### config.mk
export PLATFORM = ihp-sg13g2
export DESIGN_NAME = muldiv_control
export DESIGN_NICKNAME = d
export VERILOG_FILES = /design/src/rtl/muldiv_control.sv
export SDC_FILE = /design/constraint.sdc
export NUM_CORES = 1
export LEC_CHECK = 0
export BUFFER_PORTS_ARGS = -buffer_cell sg13g2_buf_4
export CAP_MARGIN = 0
export CORE_MARGIN = 24
export CORE_UTILIZATION = 63
export DETAILED_ROUTE_END_ITERATION = 7
export MAX_ROUTING_LAYER = Metal4
export PLACE_DENSITY = 0.82
export SYNTH_ARGS = -nofsm -noshare
export SYNTH_HDL_FRONTEND = slang
export SYNTH_SLANG_ARGS = --single-unit
### constraint.sdc
create_clock -name clk -period 3.8 [get_ports clk]
set_input_delay 0.95 -clock clk [delete_from_list [all_inputs] [get_ports clk]]
set_output_delay 0.95 -clock clk [all_outputs]
set_load 0.005 [all_outputs]
### src/rtl/muldiv_control.sv
// muldiv_control: sequencer for the signed multiply/divide unit behind HI/LO.
// Booth radix-2 multiply (33 cycles) or restoring divide (34 cycles).
// Ports: clk, rst_n (async, active-low); start/op_div/src_a/src_b request;
// busy, done, divby0 status; hi/lo result registers.
// Build option: MULDIV_EARLY_ZERO_EN finishes zero-operand ops in 1 cycle.
module muldiv_control #(
    parameter int WIDTH = 32
) (
    input  logic             clk,
    input  logic             rst_n,
    input  logic             start,
    input  logic             op_div,
    input  logic [WIDTH-1:0] src_a,
    input  logic [WIDTH-1:0] src_b,
    output logic             busy,
    output logic             done,
    output logic             divby0,
    output logic [WIDTH-1:0] hi,
    output logic [WIDTH-1:0] lo
);
    localparam int CW = $clog2(WIDTH);

    typedef enum logic [2:0] {
        S_IDLE, S_MULT, S_DIV, S_FIX, S_DONE
    } state_t;

    state_t         state, state_nx;
    logic [CW-1:0]  cnt;
    logic [WIDTH:0] acc;    // Booth accumulator / divide remainder
    logic [WIDTH-1:0] mq;   // multiplier / quotient
    logic [WIDTH-1:0] opb;  // multiplicand / |divisor|
    logic           qm1;
    logic           sa;     // dividend sign
    logic           sq;     // quotient sign
    logic           dz;

    logic           last;
    logic           dz0;
    logic           ez;
    logic [WIDTH-1:0] abs_a, abs_b;

    assign last = (cnt == CW'(WIDTH - 1));
    assign dz0  = op_div && (src_b == '0);
    assign abs_a = src_a[WIDTH-1] ? -src_a : src_a;
    assign abs_b = src_b[WIDTH-1] ? -src_b : src_b;

`ifdef MULDIV_EARLY_ZERO_EN
    assign ez = op_div ? (src_a == '0)
                       : (src_a == '0) || (src_b == '0);
`else
    assign ez = 1'b0;
`endif

    // Booth step: one extra accumulator bit keeps acc - (-2^(W-1)) exact.
    logic [WIDTH:0]   mcand_x, booth_sum, booth_acc;
    logic [WIDTH-1:0] booth_mq;

    assign mcand_x = {opb[WIDTH-1], opb};

    always_comb begin
        case ({mq[0], qm1})
            2'b01:   booth_sum = acc + mcand_x;
            2'b10:   booth_sum = acc - mcand_x;
            default: booth_sum = acc;
        endcase
    end

    assign booth_acc = {booth_sum[WIDTH], booth_sum[WIDTH:1]};
    assign booth_mq  = {booth_sum[0], mq[WIDTH-1:1]};

    // Restoring step: borrow out of the W+1 bit trial means restore.
    logic [WIDTH:0]   div_sh, div_tr;
    logic [WIDTH-1:0] div_rem, div_q;

    assign div_sh  = {acc[WIDTH-1:0], mq[WIDTH-1]};
    assign div_tr  = div_sh - {1'b0, opb};
    assign div_rem = div_tr[WIDTH] ? div_sh[WIDTH-1:0]
                                   : div_tr[WIDTH-1:0];
    assign div_q   = {mq[WIDTH-2:0], ~div_tr[WIDTH]};

    // State register
    always_ff @(posedge clk or negedge rst_n) begin
        if (!rst_n) state <= S_IDLE;
        else        state <= state_nx;
    end

    // Next-state logic
    always_comb begin
        state_nx = state;
        unique case (state)
            S_IDLE: begin
                if (start) begin
                    if (dz0 || ez) state_nx = S_DONE;
                    else if (op_div) state_nx = S_DIV;
                    else state_nx = S_MULT;
                end
            end
            S_MULT:  if (last) state_nx = S_DONE;
            S_DIV:   if (last) state_nx = S_FIX;
            S_FIX:   state_nx = S_DONE;
            S_DONE:  state_nx = S_IDLE;
            default: state_nx = S_IDLE;
        endcase
    end

    // Outputs and result write-back
    logic             res_we;
    logic [WIDTH-1:0] res_hi, res_lo;

    always_comb begin
        busy   = (state != S_IDLE);
        done   = (state == S_DONE);
        divby0 = (state == S_DONE) && dz;
        res_we = 1'b0;
        res_hi = '0;
        res_lo = '0;
        unique case (state)
            S_IDLE: res_we = start && !dz0 && ez;
            S_MULT: begin
                res_we = last;
                res_hi = booth_acc[WIDTH-1:0];
                res_lo = booth_mq;
            end
            S_FIX: begin
                res_we = 1'b1;
                res_hi = sa ? -acc[WIDTH-1:0] : acc[WIDTH-1:0];
                res_lo = sq ? -mq : mq;
            end
            default: res_we = 1'b0;
        endcase
    end

    always_ff @(posedge clk or negedge rst_n) begin
        if (!rst_n) begin
            hi <= '0;
            lo <= '0;
        end else if (res_we) begin
            hi <= res_hi;
            lo <= res_lo;
        end
    end

    // Datapath
    always_ff @(posedge clk or negedge rst_n) begin
        if (!rst_n) begin
            cnt <= '0;
            acc <= '0;
            mq  <= '0;
            opb <= '0;
            qm1 <= 1'b0;
            sa  <= 1'b0;
            sq  <= 1'b0;
            dz  <= 1'b0;
        end else begin
            unique case (state)
                S_IDLE: begin
                    cnt <= '0;
                    if (start) begin
                        acc <= '0;
                        qm1 <= 1'b0;
                        dz  <= dz0;
                        sa  <= src_a[WIDTH-1];
                        sq  <= src_a[WIDTH-1] ^ src_b[WIDTH-1];
                        mq  <= op_div ? abs_a : src_b;
                        opb <= op_div ? abs_b : src_a;
                    end
                end
                S_MULT: begin
                    acc <= booth_acc;
                    mq  <= booth_mq;
                    qm1 <= mq[0];
                    cnt <= cnt + 1'b1;
                end
                S_DIV: begin
                    acc <= {1'b0, div_rem};
                    mq  <= div_q;
                    cnt <= cnt + 1'b1;
                end
                default: cnt <= cnt;
            endcase
        end
    end

endmodule

-- Yosys cells after proc, flatten, opt, wreduce, memory -nomap -nowiden
Cells that the tools add are included.
- register bits: 173
- latch bits: 0
- memory bits (writable): 0
- bits in read-only memories: 0
- word-level logic and storage cells: 68
- memories kept: 0
- add/sub/neg operators: 8
- $mul: 0
- div/mod/pow operators: 0
- order comparisons: 0
- equality and inequality tests: 10
- shifts and indexed selects: 0
- mux-type cells: 24
- bitwise operators: 2
- reductions and logical operators: 13
- operators with widths (cell ; number):
    $mux 32 ; 8
    $neg 32->32 ; 4
    $pmux 32 s2 ; 2
    $pmux 33 s3 ; 1
    $pmux 32 s3 ; 1
    $pmux 33 s2 ; 1
    $add 33x33->33 ; 1
    $mux 33 ; 1
    $sub 33x32->33 ; 1
    $sub 33x33->33 ; 1
    $logic_not 32->1 ; 1
    $mux 3 ; 4
    $pmux 3 s4 ; 1
    $pmux 5 s2 ; 1
    $eq 3x2->1 const B ; 2
    $ne 2x2->1 const B ; 3
    $reduce_and 2->1 ; 3
    $reduce_bool 3->1 ; 2
    $add 5x1->5 const B ; 1
    $eq 5x5->1 const B ; 1
    $pmux 1 s2 ; 2
    $reduce_bool 2->1 ; 2
    $eq 3x1->1 const B ; 1
    $eq 3x3->1 const B ; 1
    other kinds (10) ; 11

-- Depth between registers and ports, before layout
Gate-level depths: netlist of the first run.
- depth after elaboration: 5
- depth in mapped cells: 26
- depth with buffers taken out: 18

-- Least setup slack after synthesis of the first run
OpenSTA, ideal clock, no wires.
- path type: input -> register
- from: input port src_a[1]
- to: register mq[30]
- arrival time: 3.373 ns
- required time: 3.678 ns
- slack: 0.305 ns
- stages: 23
- path buffers: 5
- cells stage by stage: buf_2 or3_1 buf_4 or4_1 buf_2 or4_1 buf_4 or3_1 buf_4 nor3_1 nand2b_1 nor3_1 nand2b_1 nor3_1 nand2b_1 nor3_1 nand2b_1 nor3_1 nor2_1 xnor2_1 a21oi_1 a221oi_1 o21ai_1
- longest elaborated chain between the ends: 5
- ends and longest elaborated chain (item ; line ; RTL):
    from (decl) ; 13 ; input logic [WIDTH-1:0] src_a,
    $neg 32->32 ; 44 ; assign abs_a = src_a[WIDTH-1] ? -src_a : src_a;
    $mux 32 ; 44 ;
    $mux 32 ; 164 ; mq <= op_div ? abs_a : src_b;
    $mux 32 ; 158 ; if (start) begin
    $pmux 32 s3 ; 155 ; unique case (state)
    to (signal assigned) ; 164 ;
    to (signal assigned) ; 170 ; mq <= booth_mq;
    to (signal assigned) ; 176 ; mq <= div_q;
    to (decl) ; 30 ; logic [WIDTH-1:0] mq;
No other way between the ends. The select of a mux whose other input is x is not followed.
A chain may end at the register's enable or synchronous reset.

-- Worst setup path after layout of the first run
- from: register mq[31]
- to: register acc[6]
- longest elaborated chain between the ends: 3
- ends and longest elaborated chain (item ; line ; RTL):
    $sub 33x32->33 ; 76 ; assign div_tr = div_sh - {1'b0, opb};
    $mux 32 ; 77 ; assign div_rem = div_tr[WIDTH] ? div_sh[WIDTH-1:0]
    $pmux 33 s3 ; 155 ;
    to (signal assigned) ; 169 ; acc <= booth_acc;
    to (signal assigned) ; 175 ; acc <= {1'b0, div_rem};
    to (decl) ; 29 ; logic [WIDTH:0] acc;
No other way between the ends.

==> results of run 1 <==
==> cell families after synthesis <==
logic type,count (synthesis)
buffers and inverters,395
flip-flops,173
XOR/XNOR,281
multiplexers,27
AO/OA/AOI/OAI,608
AND/OR/NAND/NOR,928
==> worst paths after layout <==
kind / endpoint / slack [ns] / depth (start not counted)
max: acc[6]$_DFFE_PN0P_ / 0.22 / 22
min: hi[1]$_DFFE_PN0P_ / 0.29 / 2
max reg2reg: acc[6]$_DFFE_PN0P_ / 0.22 / 22
min reg2reg: hi[1]$_DFFE_PN0P_ / 0.29 / 2
max in group asynchronous: hi[14]$_DFFE_PN0P_ / 2.10 / 5
min in group asynchronous: lo[30]$_DFFE_PN0P_ / 0.77 / 1
==> worst min-delay path: cells and delay by family, from the launching register on <==
family	cells	cell delay (ns)
AO/OA/AOI/OAI	1	0.04
flip-flops	1	0.18
AND/OR/NAND/NOR	1	0.04
==> sequential cells by signal (all words and copies together) (netlist names), 3 cells and up <==
register  cells
state         3
hi           32
lo           32
acc          33
opb          32
cnt           5
mq           32
==> cells in the mapped netlist (4+ instances only) <==
master / n
buf_4: 53
a22oi_1: 48
or3_1: 14
or4_1: 12
and3_1: 8
buf_8: 7
and4_1: 5
xnor2_1: 207
a21oi_1: 179
dfrbpq_1: 173
nor4_1: 23
nor3_1: 52
nor2b_1: 30
buf_1: 221
nand4_1: 26
nor2_1: 200
a21o_1: 25
nand3_1: 73
a221oi_1: 60
nand2b_1: 39
nand2b_2: 4
nor3_2: 14
and2_1: 57
mux2_1: 27
xor2_1: 74
inv_1: 75
buf_2: 38
nand3b_1: 6
or2_1: 26
o21ai_1: 295
nor4_2: 12
nand2_1: 325
==> stage by stage <==
step / std cells / util [%] / total power [uW]
after floorplan: 2412 / - / 9020
after global placement: 2480 / 66.2 / 10200
after detailed placement: 2480 / 66.2 / 10400
after CTS: 2542 / 69.6 / 12400
after global routing: 2546 / 69.7 / 13400
final: 2546 / 69.7 / 12500
==> where the power goes <==
| group | switching [uW] | internal [uW] |
|---|---|---|
| sequential | 515 | 3430 |
| combinational | 4000 | 2670 |
| clock | 657 | 1260 |
==> routing by layer <==
metal,vias to the layer above,GRT usage (%),routed length (um)
Metal1,8462,-,-
Metal2,7958,30.7,33400
Metal3,853,19.3,30500
Metal4,0,0.966,5680
Metal5,-,-,0
==> cell usage in the layout (no fill, tap or decap) <==
cell	Yosys	routed
and3_1	8	8
nand4_1	26	26
nor2_1	200	200
a221oi_1	60	60
nor4_1	23	21
a22oi_1	48	48
nand3_1	73	73
nor3_2	14	14
nand2_1	325	325
xor2_1	74	74
buf_16	0	16
dfrbpq_1	173	173
nor2b_2	0	1
buf_8	7	33
nor4_2	12	14
nor2_2	1	1
nand2_2	1	1
or3_1	14	14
nand2b_2	4	4
mux2_1	27	27
nor2b_1	30	29
nand3b_1	6	6
o21ai_1	295	295
a21o_2	1	1
or2_1	26	26
and2_1	57	57
and4_1	5	5
buf_4	53	135
a21oi_1	179	179
inv_1	75	88
buf_2	38	11
a21o_1	25	25
or4_1	12	12
buf_1	221	245
nor3_1	52	52
xnor2_1	207	207
nand2b_1	39	39
inv_2	1	1
==> final cells by class <==
type                            instances  area share [%]
Clock buffer                           49            4.56
Clock inverter                         13           0.215
Inverter                               76            1.26
Multi-Input combinational cell       1844            56.6
Sequential cell                       173            25.7
Timing Repair Buffer                  391            11.6
==> repair_timing <==
| item | 4_1_cts | 5_1_grt |
|---|---|---|
| setup endpoints to repair | 0 | 14 |
| hold endpoints to repair | 0 | 0 |
| gates resized for setup | 0 | 5 |
| setup buffers | 0 | 4 |
==> reports/results.tsv, run 1 <==
metric	value	unit
status	complete, but fails checks	
failing checks	fanout limit	
vias per cell	6.78	
final instance area	0.0330	sq mm
clk root buf	buf_8	
peak supply drop	7810	uV
routed vias	17300	
GR Overflow Total	0	
I/O pin cnt	135	
Die ar.	0.0716	sq mm
minimum clock period	3.58	ns
Mapped Nets	2480	
overall routing resource usage	17.2	%
Yosys reg bits	173	
router iterations before antenna repair	5	
Top cell by count, worst path	nand3_1	
DRT antenna net count	0	
PwrDens	380	mW/mm^2
critical-path maximum fanout	8	
Highest Clock Rate	0.279	GHz
layout cell share with drive strength beyond 1	9.11	%
RePlAce Congestion	0.658	
Die Y	268	um
DRT Wirelength	69600	um
Ys Warns	1	
nets	2603	
Simple-Gate Fraction of Synth Area	26.4	%
post-synthesis mux area share	1.61	%
xor/xnor share of the synthesized area	13.4	%
CTS buffer count	49	
Hold Startpoint	hi[1]$_DFFE_PN0P_	
post-synthesis sequential area ratio	27.9	%
max_cap viols	0	
clk sinks	173	
Slew @ Worst Pin	0.584	ns
Crit. Startpoint	mq[31]$_DFFE_PN0P_	
Worst Hold Class	flop to flop	
clock-pin slew on the worst setup and hold paths	0.03	ns
Setup crit start kind	flop	
Storage cell area	0.00848	sq mm
Clock Path Buffers	3	
worst path setup slack after routing	0.219	ns
clock latency on the worst-skew pair	0.38	ns
worst hold slack	0.285	ns
Worst Setup End Kind	flop	
Final Skew	0.0183	ns
Post-DP Area	0.0313	sq mm
Synth Cell Area	0.0304	sq mm
Static Leakage	1.09	uW
die width	268	um
top cells by area, synth	dfrbpq_1, xnor2_1, o21ai_1, nand2_1, a21oi_1	
fin. max-slew vios	0	
Final period util	94.2	%
Crit path largest cell delay	0.27	ns
Rel. slew slack	76.7	%
hpwl dp	55600	um
CP cell instances	nor2b_1, a22oi_1, and4_1, a221oi_1, buf_2, nor3_1, o21ai_1, nand4_1, nand3_1, o21ai_1, nand3_1, nand3_1, buf_1, a21o_1, nor4_1, nor4_1, buf_2, buf_2, nand2_1, xnor2_1, nand2_1, nand3_1	
initial DRC count	1409	
Final setup viols	0	
via count of the first global-routing pass	16400	
area growth from synthesis to layout	8.40	%
Mean Syn Cell Area	12.6	sq um
worst endpoint required time	4.04	ns
initial antenna violation count	0	
setup_tns	0	ns
wire per inst	27.3	um
n_diodes	0	
Port Buffers	134	
hold_buf cts	0	
fillcell total	2348	
starting density of the core	64.3	%
pins over their fanout limit	1	
top_reg_cell synth	dfrbpq_1	
DRC errors left	0	
reg2reg start	mq[31]$_DFFE_PN0P_	
Crit path arrival time	3.83	ns
worst path bufs/invs	4	
critical path's top delay family	simple AND/OR/NAND/NOR gates	
critical path type	flop to flop	
Well Taps	0	
Unique masters post-synth	36	
Syn Inst Count	2412	
first-pass GRT wire length	108000	um
largest family of logic cells by synthesized area	simple AND/OR/NAND/NOR gates	
Row Count	57	
htree depth	5	
CTS tree	done	
compound-gate portion of the synthesized area	19.8	%
post-synth top area share	27.9	%
dpl ws	0.0898	ns
master of the slowest instance on the critical path	dfrbpq_1	
Synth area leader	dfrbpq_1	
core box area	0.0473	sq mm
Multi-input gate area	0.0186	sq mm
hold violation count in the final report	0	
largest net degree at the start of global routing	17	
(Power assumes the default switching activity.)
==> run 2, diff against run 1 <==
--- a/config.mk
+++ b/config.mk
@@ -7,11 +7,13 @@
 export LEC_CHECK = 0
 export BUFFER_PORTS_ARGS = -buffer_cell sg13g2_buf_4
 export CAP_MARGIN = 0
+export CELL_PAD_IN_SITES_DETAIL_PLACEMENT = 0
+export CELL_PAD_IN_SITES_GLOBAL_PLACEMENT = 2
 export CORE_MARGIN = 24
-export CORE_UTILIZATION = 63
+export CORE_UTILIZATION = 39
 export DETAILED_ROUTE_END_ITERATION = 7
 export MAX_ROUTING_LAYER = Metal4
-export PLACE_DENSITY = 0.82
+export PLACE_DENSITY = 0.81
 export SYNTH_ARGS = -nofsm -noshare
 export SYNTH_HDL_FRONTEND = slang
 export SYNTH_SLANG_ARGS = --single-unit
==> run 2 against run 1 <==
The run still ends with fanout limit unresolved. Routed wire length is 7.7% higher. Power is 5.8% higher. Cell count increased by 0.39%. First-iteration DRC count shrank 42%. Critical endpoint is now acc[31]$_DFFE_PN0P_. Largest power group unchanged.
==> reports/results.tsv, run 2 (synthesized netlist as in run 1, its figures left out) <==
metric	value	unit
Metal4 Track Usage GR	0.270	%
wire per inst	29.3	um
Metal3 usage	15.1	%
Die Y	327	um
most common cell after layout, fill and taps aside	nand2_1	
fin. max-slew vios	0	
Crit path arrival time	3.65	ns
nets	2613	
I/O pin cnt	135	
Slew @ Worst Pin	0.481	ns
max_cap viols	0	
DRT antenna net count	0	
DRC errors left	0	
clock-pin slew on the worst setup and hold paths	0.02	ns
dpl ws	0.0883	ns
reg2reg start	mq[0]$_DFFE_PN0P_	
Top cell by count, worst path	buf_1	
fillcell total	4814	
Rel. slew slack	80.8	%
Multi-input gate area	0.0186	sq mm
via count of the first global-routing pass	16700	
htree depth	5	
failing checks	fanout limit	
hold_buf cts	0	
pins over their fanout limit	1	
overall routing resource usage	12.6	%
RePlAce Congestion	0.630	
GR Overflow Total	0	
Storage cell area	0.00848	sq mm
initial antenna violation count	0	
Final Util	43.8	%
Worst Hold Class	flop to flop	
first-pass GRT wire length	115000	um
clk sinks	173	
r2r setup slk	0.31	ns
area growth from synthesis to layout	11.0	%
RSZ-0062 raised after global routing	false	
PwrDens	393	mW/mm^2
worst path bufs/invs	4	
number of flip-flops in the largest register	33	
minimum clock period	3.49	ns
Setup crit start kind	flop	
largest net degree at the start of global routing	17	
Metal3 WL	34400	um
Static Leakage	2.89	uW
worst endpoint required time	3.96	ns
CTS buffer count	49	
Row Count	73	
CP Capture Point	acc[31]$_DFFE_PN0P_	
R2R Path End	acc[31]$_DFFE_PN0P_	
critical-path maximum fanout	8	
status	complete, but fails checks	
Clock Path Buffers	3	
most frequent cells in the layout	nand2_1, o21ai_1, buf_1	
DRT Wirelength	75000	um
Die ar.	0.107	sq mm
hold violation count in the final report	0	
core box area	0.0770	sq mm
Well Taps	0	
Final setup viols	0	
Layout Cells excl Fill	2556	
GR Util Metal2	21.7	%
Placed Instances	2493	
hpwl dp	61000	um
Port Buffers	134	
starting density of the core	39.5	%
setup_tns	0	ns
layer with the highest usage	Metal2	
Highest Clock Rate	0.287	GHz
master of the slowest instance on the critical path	nor4_2	
Crit. Startpoint	mq[0]$_DFFE_PN0P_	
Reg2Reg Depth	19	
peak supply drop	13800	uV
die width	327	um
final instance area	0.0337	sq mm
critical path's top delay family	compound AO/OA/AOI/OAI gates	
CTS tree	done	
Post-DP Area	0.0314	sq mm
Metal2 WL	37800	um
CP cell instances	nand2b_1, buf_1, buf_2, buf_1, buf_1, o21ai_1, a221oi_1, o21ai_1, a21o_1, a21o_2, a21o_1, a22oi_1, a221oi_1, nor4_2, or4_1, nand3_1, and4_1, nor4_2, nand3_1	
worst path setup slack after routing	0.313	ns
Crit. path cell count	19	
Worst Setup End Kind	flop	
critical path type	flop to flop	
clk root buf	buf_16	
initial DRC count	822	
Largest Register	acc	
Final period util	91.8	%
n_diodes	0	
Final Skew	0.00514	ns
vias per cell	6.46	
router iterations before antenna repair	5	
clock latency on the worst-skew pair	0.29	ns
layout cell share with drive strength beyond 1	8.88	%
routed vias	16500	
Crit path largest cell delay	0.26	ns
Metal4 WL	2840	um
==> run 2: cell types whose count changed in the layout (fill, tap and decap cells not counted), sizes merged <==
cell  change
buf      +10
==> run 2: per-layer routing <==
metal / share of wire (%) / up-vias
Metal1: - / 8492
Metal3: 46 / 399
Metal2: 50 / 7613
Metal5: 0 / -
Metal4: 3.8 / 0
==> run 2: worst min-delay path by stage <==
stage / cells after the start / slack (ns) / startpoint / endpoint
global route: 2 / 0.30 / lo[18]$_DFFE_PN0P_ / lo[18]$_DFFE_PN0P_
floorplan: 2 / 0.26 / dz$_DFFE_PN0P_ / dz$_DFFE_PN0P_
global placement: 2 / 0.28 / cnt[4]$_DFFE_PN0P_ / cnt[4]$_DFFE_PN0P_
detailed placement: 2 / 0.28 / lo[4]$_DFFE_PN0P_ / lo[4]$_DFFE_PN0P_
finish: 2 / 0.28 / cnt[2]$_DFFE_PN0P_ / cnt[2]$_DFFE_PN0P_
CTS: 2 / 0.29 / hi[0]$_DFFE_PN0P_ / hi[0]$_DFFE_PN0P_
==> run 2: what timing repair did <==
| item | CTS | global route |
|---|---|---|
| setup buffers | 0 | 1 |
| resized for setup | 0 | 2 |
| setup endpoints to repair | 0 | 22 |
==> run 2: final cells by class <==
cell class	instances	area share, %
Sequential cell	173	25.1
Timing Repair Buffer	401	11.6
Inverter	76	1.23
Clock buffer	49	6.59
Clock inverter	13	0.210
Multi-Input combinational cell	1844	55.2
==> run 2: metrics by stage <==
step / power [uW] / hold WS, ns
after floorplan: 9020 / 0.262
after global placement: 10500 / 0.276
after detailed placement: 10600 / 0.282
after CTS: 13300 / 0.288
after global routing: 14200 / 0.305
final: 13300 / 0.281
==> run 2: worst reg2reg max path, stage delays in order (launching register included) <==
cell      delay, ns
dfrbpq_1       0.25
nand2b_1       0.11
buf_1          0.20
buf_2          0.19
buf_1          0.18
buf_1          0.20
o21ai_1        0.14
a221oi_1       0.21
o21ai_1        0.12
a21o_1         0.17
a21o_2         0.18
a21o_1         0.13
a22oi_1        0.14
a221oi_1       0.11
nor4_2         0.26
or4_1          0.16
nand3_1        0.14
and4_1         0.15
nor4_2         0.19
nand3_1        0.10
==> run 2: power by group <==
group          total [uW]  switching (uW)  internal (uW)
sequential           3950             516           3440
clock                2640             764           1880
combinational        6670            3990           2680
total               13300            5270           7990
==> run 3, diff against run 2 <==
--- a/config.mk
+++ b/config.mk
@@ -5,7 +5,7 @@
 export SDC_FILE = /design/constraint.sdc
 export NUM_CORES = 1
 export LEC_CHECK = 0
-export BUFFER_PORTS_ARGS = -buffer_cell sg13g2_buf_4
+export BUFFER_PORTS_ARGS = -buffer_cell sg13g2_buf_2
 export CAP_MARGIN = 0
 export CELL_PAD_IN_SITES_DETAIL_PLACEMENT = 0
 export CELL_PAD_IN_SITES_GLOBAL_PLACEMENT = 2
==> run 3 against run 2 <==
The flow still finishes with violations (fanout limit). Non-clock buffer count grew 2. Clock-buffer cell count is the same. Die area unchanged. Utilization shrank 0.89 points. Sequential share of layout area increased by 0.52 points. Sequential cell count unchanged. Setup slack worse by 0.016 ns. Via count grew 0.46%. Clock power is essentially flat. Critical path type unchanged. Critical endpoint is now acc[2]$_DFFE_PN0P_. Largest power group unchanged.
==> reports/results.tsv, run 3 (synthesized netlist as in run 1, its figures left out) <==
metric	value	unit
Row Count	73	
via count of the first global-routing pass	16500	
Clock Path Buffers	3	
worst path bufs/invs	4	
Final Skew	0.00857	ns
Post-DP Area	0.0307	sq mm
critical-path maximum fanout	6	
I/O pin cnt	135	
CTS tree	done	
hpwl dp	60800	um
DRT Wirelength	75000	um
worst hold slack	0.281	ns
pins over their fanout limit	1	
number of flip-flops in the largest register	33	
wire per inst	29.3	um
vias per cell	6.48	
nets	2615	
core box area	0.0770	sq mm
fin. max-slew vios	0	
failing checks	fanout limit	
starting density of the core	39.5	%
Static Leakage	2.90	uW
die width	327	um
DRT antenna net count	0	
router iterations before antenna repair	5	
most frequent cells in the layout	nand2_1, o21ai_1, buf_1	
PwrDens	400	mW/mm^2
routed vias	16600	
Well Taps	0	
worst path setup slack after routing	0.297	ns
minimum clock period	3.50	ns
critical path's top delay family	simple AND/OR/NAND/NOR gates	
critical path type	flop to flop	
Worst Setup End Kind	flop	
final instance area	0.0330	sq mm
max_cap viols	0	
Crit path arrival time	3.66	ns
Worst Hold Class	flop to flop	
area growth from synthesis to layout	8.73	%
Setup crit start kind	flop	
status	complete, but fails checks	
overall routing resource usage	12.5	%
CP cell instances	inv_1, a22oi_1, and4_1, a221oi_1, buf_1, nor4_1, nor4_1, nand4_1, nand3_1, o21ai_1, nand3_1, nand3_1, a21o_1, nor4_1, nor4_2, buf_1, buf_1, nand2_1, xnor2_1, o21ai_1	
most common cell after layout, fill and taps aside	nand2_1	
Layout Cells excl Fill	2558	
Placed Instances	2491	
initial DRC count	1053	
peak supply drop	7140	uV
DRC errors left	0	
CTS buffer count	49	
htree depth	5	
n_diodes	0	
clk root buf	buf_16	
hold violation count in the final report	0	
RePlAce Congestion	0.624	
Slew @ Worst Pin	0.826	ns
Crit path largest cell delay	0.34	ns
Largest Register	acc	
hold_buf cts	0	
GR Overflow Total	0	
clk sinks	173	
Die ar.	0.107	sq mm
Die Y	327	um
Rel. slew slack	67.1	%
overall power	13200	uW
Final setup viols	0	
clock-pin slew on the worst setup and hold paths	0.02	ns
Final period util	92.2	%
Highest Clock Rate	0.285	GHz
dpl ws	0.0673	ns
Port Buffers	134	
first-pass GRT wire length	114000	um
layout cell share with drive strength beyond 1	9.11	%
initial antenna violation count	0	
master of the slowest instance on the critical path	nor4_1	
largest net degree at the start of global routing	17	
worst endpoint required time	3.96	ns
clock latency on the worst-skew pair	0.30	ns
run 3: changes by cell type in the layout (fill, tap and decap cells not counted), sizes merged:
cell and delta:
buf +2
run 3: where the power goes:
part / switching, uW / internal [uW] / total, uW
sequential: 507 / 3440 / 3940
combinational: 4010 / 2620 / 6640
clock: 768 / 1880 / 2650
run 3: final timing paths:
check | startpoint | to | cells past startpoint | slack (ns)
max | acc[1]$_DFFE_PN0P_ | acc[2]$_DFFE_PN0P_ | 20 | 0.30
min | lo[8]$_DFFE_PN0P_ | lo[8]$_DFFE_PN0P_ | 2 | 0.28
max reg2reg | acc[1]$_DFFE_PN0P_ | acc[2]$_DFFE_PN0P_ | 20 | 0.30
min reg2reg | lo[8]$_DFFE_PN0P_ | lo[8]$_DFFE_PN0P_ | 2 | 0.28
max in group asynchronous | rst_n | acc[12]$_DFFE_PN0P_ | 4 | 1.95
min in group asynchronous | rst_n | lo[28]$_DFFE_PN0P_ | 1 | 0.95
run 3: worst register-to-register path: cells and delay by family (launching register included):
kind                      cells  stage delay (ns)
buffers and inverters         4             0.62
AOI/OAI and AO/OA             5             0.67
xor gates and xnor gates      1             0.12
and+or+nand+nor              10             1.73
DFF                           1             0.25
run 3: per-stage QoR:
step	TNS, ns	utilization (%)
finish	0	42.9
global route	-0.00904	42.9
CTS	0	42.9
detailed placement	0	39.9
global placement	0	39.9
floorplan	0	-
run 3: area by class of cell:
type                       instances  area, sq um
sequential                       173         8480
clock inverter                    13         70.8
multi-input combinational       1844        18600
timing repair buffer             403         3230
fill                            4905        43900
inverter                          76          415
clock buffer                      49         2220
run 3: layer usage:
layer / GRT usage, % / wire length, um
Metal2: 21.7 / 38400
Metal3: 14.9 / 34400
Metal4: 0.127 / 2120
Metal5: - / 0
run 3: repair_timing:
item,in CTS,in global routing
setup buffers,0,5
endpoints found under the setup margin,0,30
resized for setup,0,3
